--- src/rtl/uart_ctrl_pkg.sv ---
`default_nettype none
// ============================================================================
//  Module      : uart_ctrl_pkg
//  Description : Shared types and constants for the UART load controller.
//                Holds the FSM state enum, the load_count width and the
//                address-MSB memory select values. Default RAM/word widths
//                fall back to 14/32 when the system definitions are absent.
//  Revision    : 1.0 - initial release
// ============================================================================

`ifndef RAM_DEPTH
`define RAM_DEPTH 14
`endif

`ifndef ISA_WIDTH
`define ISA_WIDTH 32
`endif

package uart_ctrl_pkg;

  // Controller phases; RUN must encode as zero so a cleared register is safe.
  typedef enum logic [1:0] {
    ST_RUN  = 2'd0,
    ST_ARM  = 2'd1,
    ST_LOAD = 2'd2,
    ST_HOLD = 2'd3
  } state_e;

  localparam int C_LOAD_COUNT_W = 16;

  // Value of uart_addr[ADDR_W] that steers a word to each RAM.
  localparam logic C_SEL_IMEM = 1'b0;
  localparam logic C_SEL_DMEM = 1'b1;

  // Phase counter width able to hold max(a,b)-1; never narrower than 1 bit.
  function automatic int phase_cnt_w(input int a, input int b);
    int m;
    m = (a > b) ? a : b;
    return (m > 1) ? $clog2(m) : 1;
  endfunction

endpackage

`default_nettype wire

--- src/rtl/uart_load_controller_rise_detect.sv ---
`default_nettype none
// ============================================================================
//  Module      : rise_detect
//  Description : One-flop rising-edge detector. rise_o is high in the cycle
//                where sig_i is high and was low on the previous clock.
//  Ports       : clk, rst (sync, active-high), sig_i (level in),
//                rise_o (combinational edge strobe)
//  Revision    : 1.0 - initial release
// ============================================================================
module rise_detect (
  input  logic clk,
  input  logic rst,
  input  logic sig_i,
  output logic rise_o
);

  logic r_prev_q;

  always_ff @(posedge clk) begin
    if (rst) begin
      r_prev_q <= 1'b0;
    end else begin
      r_prev_q <= sig_i;
    end
  end

  assign rise_o = sig_i & ~r_prev_q;

endmodule

`default_nettype wire

--- src/rtl/uart_load_controller.sv ---
`default_nettype none
// ============================================================================
//  Module      : uart_load_controller
//  Description : Sequences a UART program load against the running CPU.
//                RUN passes CPU memory traffic straight to the RAMs. A rising
//                load_req parks the core (ARM), enables the UART loader
//                (LOAD), steers each received word to imem/dmem by address
//                MSB, then holds the core for a fixed time (HOLD) before
//                releasing it back to RUN.
//  Ports       : clk/rst                       - clock, sync active-high reset
//                load_req                      - load request level (edge used)
//                uart_*                        - loader handshake and words
//                cpu_*                         - CPU memory requests
//                imem_* / dmem_*               - RAM write ports
//                cpu_hold / uart_disable       - core stall, loader reset
//                load_busy/load_done/load_count - status
//  Revision    : 1.0 - initial release
// ============================================================================
module uart_load_controller
  import uart_ctrl_pkg::*;
#(
  parameter int ADDR_W      = `RAM_DEPTH,
  parameter int DATA_W      = `ISA_WIDTH,
  parameter int ARM_CYCLES  = 2,
  parameter int HOLD_CYCLES = 16
) (
  input  logic                      clk,
  input  logic                      rst,
  input  logic                      load_req,
  output logic                      uart_disable,
  input  logic                      uart_write_enable,
  input  logic [ADDR_W:0]           uart_addr,
  input  logic [DATA_W-1:0]         uart_data,
  input  logic                      uart_complete,
  output logic                      cpu_hold,
  input  logic [ADDR_W-1:0]         cpu_imem_addr,
  input  logic [ADDR_W-1:0]         cpu_dmem_addr,
  input  logic [DATA_W-1:0]         cpu_dmem_wdata,
  input  logic                      cpu_dmem_we,
  output logic [ADDR_W-1:0]         imem_addr,
  output logic [DATA_W-1:0]         imem_wdata,
  output logic                      imem_we,
  output logic [ADDR_W-1:0]         dmem_addr,
  output logic [DATA_W-1:0]         dmem_wdata,
  output logic                      dmem_we,
  output logic                      load_busy,
  output logic                      load_done,
  output logic [C_LOAD_COUNT_W-1:0] load_count
);

  localparam int              CNT_W      = phase_cnt_w(ARM_CYCLES, HOLD_CYCLES);
  localparam logic [CNT_W-1:0] C_ARM_INIT  = CNT_W'(ARM_CYCLES - 1);
  localparam logic [CNT_W-1:0] C_HOLD_INIT = CNT_W'(HOLD_CYCLES - 1);

  state_e                    r_state_q;
  logic [CNT_W-1:0]          r_cnt_q;
  logic                      r_uart_disable_q;
  logic                      r_cpu_hold_q;
  logic                      r_busy_q;
  logic                      r_done_q;
  logic [C_LOAD_COUNT_W-1:0] r_count_q;
  logic [ADDR_W:0]           r_wr_addr_q;
  logic [DATA_W-1:0]         r_wr_data_q;
  logic                      r_wr_pend_q;
  logic                      w_load_rise;

  rise_detect u_rise_detect (
    .clk    (clk),
    .rst    (rst),
    .sig_i  (load_req),
    .rise_o (w_load_rise)
  );

  // Control FSM; every status output is registered alongside the state.
  always_ff @(posedge clk) begin
    if (rst) begin
      r_state_q        <= ST_RUN;
      r_cnt_q          <= '0;
      r_uart_disable_q <= 1'b1;
      r_cpu_hold_q     <= 1'b0;
      r_busy_q         <= 1'b0;
      r_done_q         <= 1'b0;
      r_count_q        <= '0;
      r_wr_addr_q      <= '0;
      r_wr_data_q      <= '0;
      r_wr_pend_q      <= 1'b0;
    end else begin
      r_done_q    <= 1'b0;
      // A captured word lives for exactly one cycle on the RAM port.
      r_wr_pend_q <= 1'b0;

      case (r_state_q)
        ST_RUN: begin
          if (w_load_rise) begin
            r_state_q        <= ST_ARM;
            r_cnt_q          <= C_ARM_INIT;
            r_count_q        <= '0;
            r_cpu_hold_q     <= 1'b1;
            r_busy_q         <= 1'b1;
            r_uart_disable_q <= 1'b1;
          end
        end

        ST_ARM: begin
          // Gives the core a few cycles to drain before the loader starts.
          if (r_cnt_q == '0) begin
            r_state_q        <= ST_LOAD;
            r_uart_disable_q <= 1'b0;
          end else begin
            r_cnt_q <= r_cnt_q - 1'b1;
          end
        end

        ST_LOAD: begin
          // A word arriving together with complete is still accepted.
          if (uart_write_enable) begin
            r_wr_addr_q <= uart_addr;
            r_wr_data_q <= uart_data;
            r_wr_pend_q <= 1'b1;
            if (r_count_q != '1) begin
              r_count_q <= r_count_q + 1'b1;
            end
          end
          if (uart_complete) begin
            r_state_q        <= ST_HOLD;
            r_cnt_q          <= C_HOLD_INIT;
            r_uart_disable_q <= 1'b1;
          end
        end

        ST_HOLD: begin
          if (r_cnt_q == '0) begin
            r_state_q    <= ST_RUN;
            r_cpu_hold_q <= 1'b0;
            r_busy_q     <= 1'b0;
            r_done_q     <= 1'b1;
          end else begin
            r_cnt_q <= r_cnt_q - 1'b1;
          end
        end

        default: begin
          r_state_q <= ST_RUN;
        end
      endcase
    end
  end

  // RAM port steering: CPU owns the ports in RUN, the UART write register
  // owns them otherwise (CPU stores are dropped while not running).
  always_comb begin
    imem_addr  = r_wr_addr_q[ADDR_W-1:0];
    imem_wdata = r_wr_data_q;
    imem_we    = 1'b0;
    dmem_addr  = r_wr_addr_q[ADDR_W-1:0];
    dmem_wdata = r_wr_data_q;
    dmem_we    = 1'b0;

    if (r_state_q == ST_RUN) begin
      imem_addr  = cpu_imem_addr;
      dmem_addr  = cpu_dmem_addr;
      dmem_wdata = cpu_dmem_wdata;
      dmem_we    = cpu_dmem_we;
    end else begin
      imem_we = r_wr_pend_q & (r_wr_addr_q[ADDR_W] == C_SEL_IMEM);
      dmem_we = r_wr_pend_q & (r_wr_addr_q[ADDR_W] == C_SEL_DMEM);
    end
  end

  assign uart_disable = r_uart_disable_q;
  assign cpu_hold     = r_cpu_hold_q;
  assign load_busy    = r_busy_q;
  assign load_done    = r_done_q;
  assign load_count   = r_count_q;

endmodule

`default_nettype wire

--- config.mk ---
export PLATFORM = ihp-sg13g2
export DESIGN_NAME = uart_load_controller
export DESIGN_NICKNAME = d
export VERILOG_FILES = /design/src/rtl/uart_ctrl_pkg.sv /design/src/rtl/uart_load_controller_rise_detect.sv /design/src/rtl/uart_load_controller.sv
export SDC_FILE = /design/constraint.sdc
export NUM_CORES = 1
export LEC_CHECK = 0
export CAP_MARGIN = 20
export CORE_MARGIN = 35
export CORE_UTILIZATION = 44
export CTS_BUF_LIST = sg13g2_buf_8
export CTS_CLUSTER_DIAMETER = 150
export DETAILED_ROUTE_END_ITERATION = 12
export DONT_BUFFER_PORTS = 1
export HOLD_SLACK_MARGIN = 0.15
export SKIP_CTS_REPAIR_TIMING = 1
export SYNTH_ARGS = -nofsm -noshare
export SYNTH_HDL_FRONTEND = slang
export SYNTH_HIERARCHICAL = 1
export SYNTH_SLANG_ARGS = --single-unit
--- constraint.sdc ---
create_clock -name clk -period 1.5 [get_ports clk]
set_input_delay 0.15 -clock clk [delete_from_list [all_inputs] [get_ports clk]]
set_output_delay 0.15 -clock clk [all_outputs]
set_load 0.05 [all_outputs]
==> results of run 1 <==
-- logic make-up after synthesis --
group / count (synthesis)
XOR/XNOR: 2
multiplexers: 62
AND/OR/NAND/NOR: 184
AO/OA/AOI/OAI: 91
buffers and inverters: 48
other: 2
flip-flops: 74
-- power breakdown --
group          switching [mW]  internal, mW  total [mW]
Sequential              0.182          2.86        3.04
Combinational            1.41         0.947        2.36
Clock                   0.536         0.835        1.37
Total                    2.13          4.64        6.77
-- final cells by class --
type	instances	area, um^2
Inverter	9	49.0
Sequential cell	74	3630
Fill cell	831	6300
Tie cell	74	537
Timing Repair Buffer	126	1830
Clock buffer	17	401
Multi-Input combinational cell	339	3580
Clock inverter	6	32.7
-- cells in the mapped netlist, drive strengths merged --
library cell,number
mux2,62
nand2b,2
tiehi,2
nand4,7
xnor2,1
inv,9
nor4,3
or2,3
and3,3
o21ai,14
nand3,8
nand3b,3
a221oi,2
and4,2
nor3,13
nor2b,6
xor2,1
a21oi,60
dfrbpq,74
and2,6
buf,39
a22oi,4
a21o,11
nor2,12
nand2,116
-- through the flow --
step | hold WS (ps) | total power [mW]
6_report | 131 | 6.77
5_1_grt | 151 | 7.02
2_1_floorplan | 200 | 4.68
3_5_place_dp | 241 | 5.30
4_1_cts | -0.723 | 6.68
3_3_place_gp | 240 | 5.26
-- metal layers --
metal	wire [um]	share of wire, %	up-vias
Metal5	0	0	-
Metal1	-	-	1930
Metal2	13000	55	1732
Metal3	9900	42	85
Metal4	638	2.7	0
-- worst max-delay path, stage by stage (launching register included) --
cell      delay (ps)
dfrbpq_1         220
nor2_2           100
buf_4            160
buf_8            100
buf_2            140
mux2_1           320
-- worst max path at each step --
stage,startpoint,to,slack [ps],depth (start not counted)
after detailed placement,r_state_q[0],imem_addr[4],230,5
after CTS,r_state_q[0],imem_addr[4],-30,5
after global placement,load_count[6],load_count[1],250,6
final,r_state_q[0],dmem_wdata[30],80,5
after global routing,r_state_q[1],imem_wdata[13],10,6
after floorplan,load_count[0],load_count[8],160,7
-- sequential cells by signal, indices dropped and copies added (netlist names) --
register                count
imem_wdata                 32
load_busy                   1
load_count                 16
load_done                   1
r_cnt_q                     4
r_state_q                   2
r_wr_addr_q                15
r_wr_pend_q                 1
u_rise_detect/r_prev_q      1
uart_disable                1
-- cells in the final DEF (no fill, tap or decap), types with 2 or more instances in the layout --
cell type,instances
inv_1,15
nor4_1,2
a21oi_1,59
a21o_1,11
nor2b_2,2
buf_2,7
or2_1,3
nor2_1,10
tiehi,74
nor3_1,12
nand2b_1,2
and2_1,6
buf_1,39
nand4_1,7
nand2_1,116
nand3b_1,3
a22oi_1,4
dfrbpq_1,74
and3_1,2
o21ai_1,14
mux2_2,7
mux2_1,55
dlygate4sd3_1,53
buf_4,5
nor2b_1,4
nor2_2,2
buf_8,38
nand3_1,8
a221oi_1,2
and4_1,2
==> qor.txt, run 1 <==
die area - 40500 um^2
IO Count - 227
WP data arrival - 1270 ps
multiplexer share of the synthesized area - 14.9%
H-tree Lvls - 4
Worst R2R Start - r_state_q[1]
Yosys cell types - 33
post-synthesis sequential area ratio - 47.9%
Clock Skew - 3.14 ps
Fmax achieved - 707 MHz
placed cell count - 568
NumNets Final - 754
largest family of logic cells by synthesized area - simple AND/OR/NAND/NOR gates
failing checks - fanout limit
GP Congestion - 0.632
ranking of synthesized cells by area - dfrbpq_1 (48%), mux2_1 (15%), nand2_1 (11%), a21oi_1 (7.1%), buf_1 (3.0%)
final period utilization - 94.3%
DRC Markers - 0
DR iter-0 viols - 276
simple-gate share of the synthesized area - 20.0%
post-synthesis xor/xnor area fraction - 0.383%
WL final - 23600 um
share of Yosys cell area claimed by the top area cell type - 47.9%
first-pass GRT wire length - 30200 um
r2r setup slk - 110 ps
Worst Setup End Kind - output pin
Yosys reg bits - 74
core outline area - 16300 um^2
Clk Latency, worst-skew pair - 220 ps
die width - 201 um
pwr dens - 674 nW/um^2
CP Max Fanout - 8
outcome - finished, violations left
final hold violation count - 0
Num CTS Buffers - 17
Netlist Area Pre-Place - 7580 um^2
worst vdd ir - 11200 uV
max_cap viols - 0
Slew Viols, Final - 0
P_leak - 464 nW
final setup vio count - 0
Site Rows - 33
Ys Warns - 4
Slew Limit Headroom - 81.5%
CTS tree - built
top cell type by total area after synthesis - dfrbpq_1
clk slew on worst S/H paths - 30 ps
initial antenna violation count - 0
vias in the first global route - 3555
syn_area_per_cell - 16.4 um^2
RSZ-0062 raised after global routing - no
WL/cell - 36.6 um
tap cells - 0
GR Util Metal4 - 0%
max-fanout violation count - 2
Worst R2R End - imem_wdata[13]
Die Span Y - 201 um
Detail Route Antenna Nets - 0
Setup WS post-layout - 85.0 ps
ant diodes - 0
hold-critical path endpoint - r_cnt_q[1]
Setup TNS - 0 ps
Area growth syn-to-layout - 32.6%
share of cells above drive strength 1 - 10.2%
Via-to-Cell Ratio - 5.81
grt peak-use layer - Metal2
Compound-Gate Fraction of Synth Area - 11.7%
minimum clock period - 1420 ps
drt first pass iters - 4
initial core utilization - 46.3%
Critical Path RT - 1350 ps
reg2reg path depth - 6
hold path start - uart_complete
GRT overflow - 0
Worst setup SP type - flip-flop
final instance area - 10000 um^2
Gate Count Post-Synth - 463
detailed placement HPWL - 18900 um
WHS Path Cells - 4
class of the most critical setup path - reg -> out
final std cells w/o fill - 645
Cell Area, Placed - 8680 um^2
GRT Metal2 Usage - 18.4%
clock buffer depth - 2
final design utilization - 61.5%
CTS root buf - buf_8
largest net degree at the start of global routing - 64
Clock Sinks - 74
Setup WS pre-CTS - 226 ps
Min-Delay Path Class - in -> reg
vias - 3747
Worst-Margin Slew - 463 ps
I/O Buffers - 0
GR Metal3 Demand/Resource - 10.7%
All-Layer GR Usage - 7.07%
Power figures use the tool's default switching activity.
==> run 2, diff against run 1 <==
CORE_ASPECT_RATIO = 2   (was not set)
REMOVE_ABC_BUFFERS = 1   (was not set)
==> qor.txt, run 2 (synthesized netlist as in run 1, its figures left out) <==
Clk Latency, worst-skew pair - 230 ps (about the same)
Sw Pwr - 2.17 mW (+2.1%)
initial core utilization - 45.1% (-1.3 points)
Sw Ratio - 30.9% (-0.55 points)
hold path start - uart_complete
CP most frequent cell - buf_1
Fmax achieved - 700 MHz (-0.95%)
final setup vio count - 0 (unchanged)
Critical Path RT - 1350 ps (about the same)
Clock Sinks - 74 (unchanged)
I/O Buffers - 0 (unchanged)
crit-path cells - nor2_1 > buf_8 > buf_1 > nand2_1 > o21ai_1 > buf_1
H-tree Lvls - 4 (unchanged)
DR iter-0 viols - 204 (-26%)
max reg flops - 32 (unchanged)
die width - 163 um (-19%)
die area - 41600 um^2 (+2.8%)
tap cells - 0 (unchanged)
CP max stage delay - 230 ps (-90 ps)
Clock Skew - 7.40 ps (+4.26 ps)
Site Rows - 48 (+45%)
max-fanout violation count - 2 (unchanged)
vias - 3902 (+4.1%)
detailed placement HPWL - 19500 um (+2.9%)
DRC Markers - 0 (unchanged)
hold slack - 161 ps (+30.3 ps)
pwr dens - 667 nW/um^2 (-1.1%)
Worst Setup End Kind - output pin
clock buffer depth - 2 (unchanged)
WL final - 23800 um (+1.1%)
Via-to-Cell Ratio - 5.80 (-0.20%)
Slew Limit Headroom - 83.0% (+1.4 points)
Worst R2R Start - r_state_q[1]
CP max stage cell - dfrbpq_1
outcome - finished, violations left
CP Launch Point - r_state_q[0]
All-Layer GR Usage - 7.14% (+0.069 points)
max_cap viols - 0 (unchanged)
CP Max Fanout - 8 (unchanged)
first-pass GRT wire length - 30900 um (+2.4%)
failing checks - fanout limit
Area growth syn-to-layout - 39.3%
share of cells above drive strength 1 - 11.0% (+0.76 points)
P_leak - 472 nW (+1.7%)
Die Span Y - 256 um (+27%)
Min-Delay Path Class - in -> reg
class of the most critical setup path - reg -> out
vias in the first global route - 3548 (-0.20%)
CTS root buf - buf_8
Worst-Margin Slew - 427 ps (-35.8 ps)
final instance area - 10600 um^2 (+5.0%)
ant diodes - 0 (unchanged)
core outline area - 16800 um^2 (+2.8%)
initial antenna violation count - 0 (unchanged)
CTS tree - built
Cell Area, Placed - 9100 um^2 (+4.9%)
final design utilization - 62.8% (+1.3 points)
clock power share - 19.4% (-0.9 points)
combinational power share - 37.4% (+2.6 points)
r2r setup slk - 70 ps (-40 ps)
drt first pass iters - 5 (+1)
Num CTS Buffers - 17 (unchanged)
final period utilization - 95.2% (+0.90 points)
most common cell after layout, fill and taps aside - nand2_1
most frequent cells in the layout - nand2_1 (116), dfrbpq_1 (74), tiehi (74), mux2_1 (61)
register share of total power - 43.2% (-1.7 points)
WL/cell - 35.4 um (-3.1%)
IO Count - 227 (unchanged)
minimum clock period - 1430 ps (+13.5 ps)
Worst setup SP type - flip-flop
final hold violation count - 0 (unchanged)
largest net degree at the start of global routing - 64 (unchanged)
GRT overflow - 0 (unchanged)
GP Congestion - 0.624 (-1.3%)
clk slew on worst S/H paths - 30 ps (about the same)
Setup TNS - 0 ps (unchanged)
Slew Viols, Final - 0 (unchanged)
WP data arrival - 1280 ps (about the same)
NumNets Final - 782 (+3.7%)
Detail Route Antenna Nets - 0 (unchanged)
worst vdd ir - 6170 uV (-45%)
Internal Power - 4.86 mW (+4.8%)
-- run 2: cell count changes in the layout (fill, tap and decap cells not counted) --
cell and change:
nor2_1 +1, mux2_1 +6, buf_1 +7, mux2_2 -6
buf_4 -2, nor2_2 -1, buf_8 +17, dlygate4sd3_1 +6
-- run 2: final cells by class --
| type | count | area, um^2 |
|---|---|---|
| clock buffer | 17 | 401 |
| clock inverter | 6 | 32.7 |
| fill | 853 | 6260 |
| inverter | 9 | 49.0 |
| multi-input combinational | 339 | 3560 |
| sequential | 74 | 3630 |
| tie | 74 | 537 |
| timing repair buffer | 154 | 2350 |
-- run 2: power groups by stage --
stage               Sequential [mW]  Clock, mW  Combinational (mW)
floorplan                      3.07          0                1.75
global placement               3.06          0                2.48
detailed placement             3.07          0                2.51
CTS                            3.04       1.39                2.51
finish                         3.04       1.36                2.63
global route                   3.05       1.47                2.77
-- run 2: through the flow --
step	power (mW)	std cells	setup slack, ps
after floorplan	4.83	496	-1650
after global placement	5.54	590	216
after detailed placement	5.58	590	136
after CTS	6.95	613	4.05
after global routing	7.30	673	-2.43
final	7.03	673	71.4
-- run 2: worst paths after layout --
| path | depth (start not counted) | to |
|---|---|---|
| max | 6 | dmem_we |
| min reg2reg | 2 | load_busy |
| min | 3 | r_cnt_q[2] |
| max reg2reg | 6 | imem_wdata[27] |
-- run 2: critical path, delay by kind of cell (launching register included) --
| family | cells | cell delay (ps) |
|---|---|---|
| AOI/OAI and AO/OA | 1 | 50 |
| and+or+nand+nor | 2 | 210 |
| buffers and inverters | 3 | 550 |
| DFF | 1 | 230 |
-- run 2: metal layers --
layer | wire length [um] | track usage [%]
Metal4 | 665 | 0.0428
Metal3 | 11100 | 11.8
Metal2 | 12100 | 17.2
Metal5 | 0 | 0
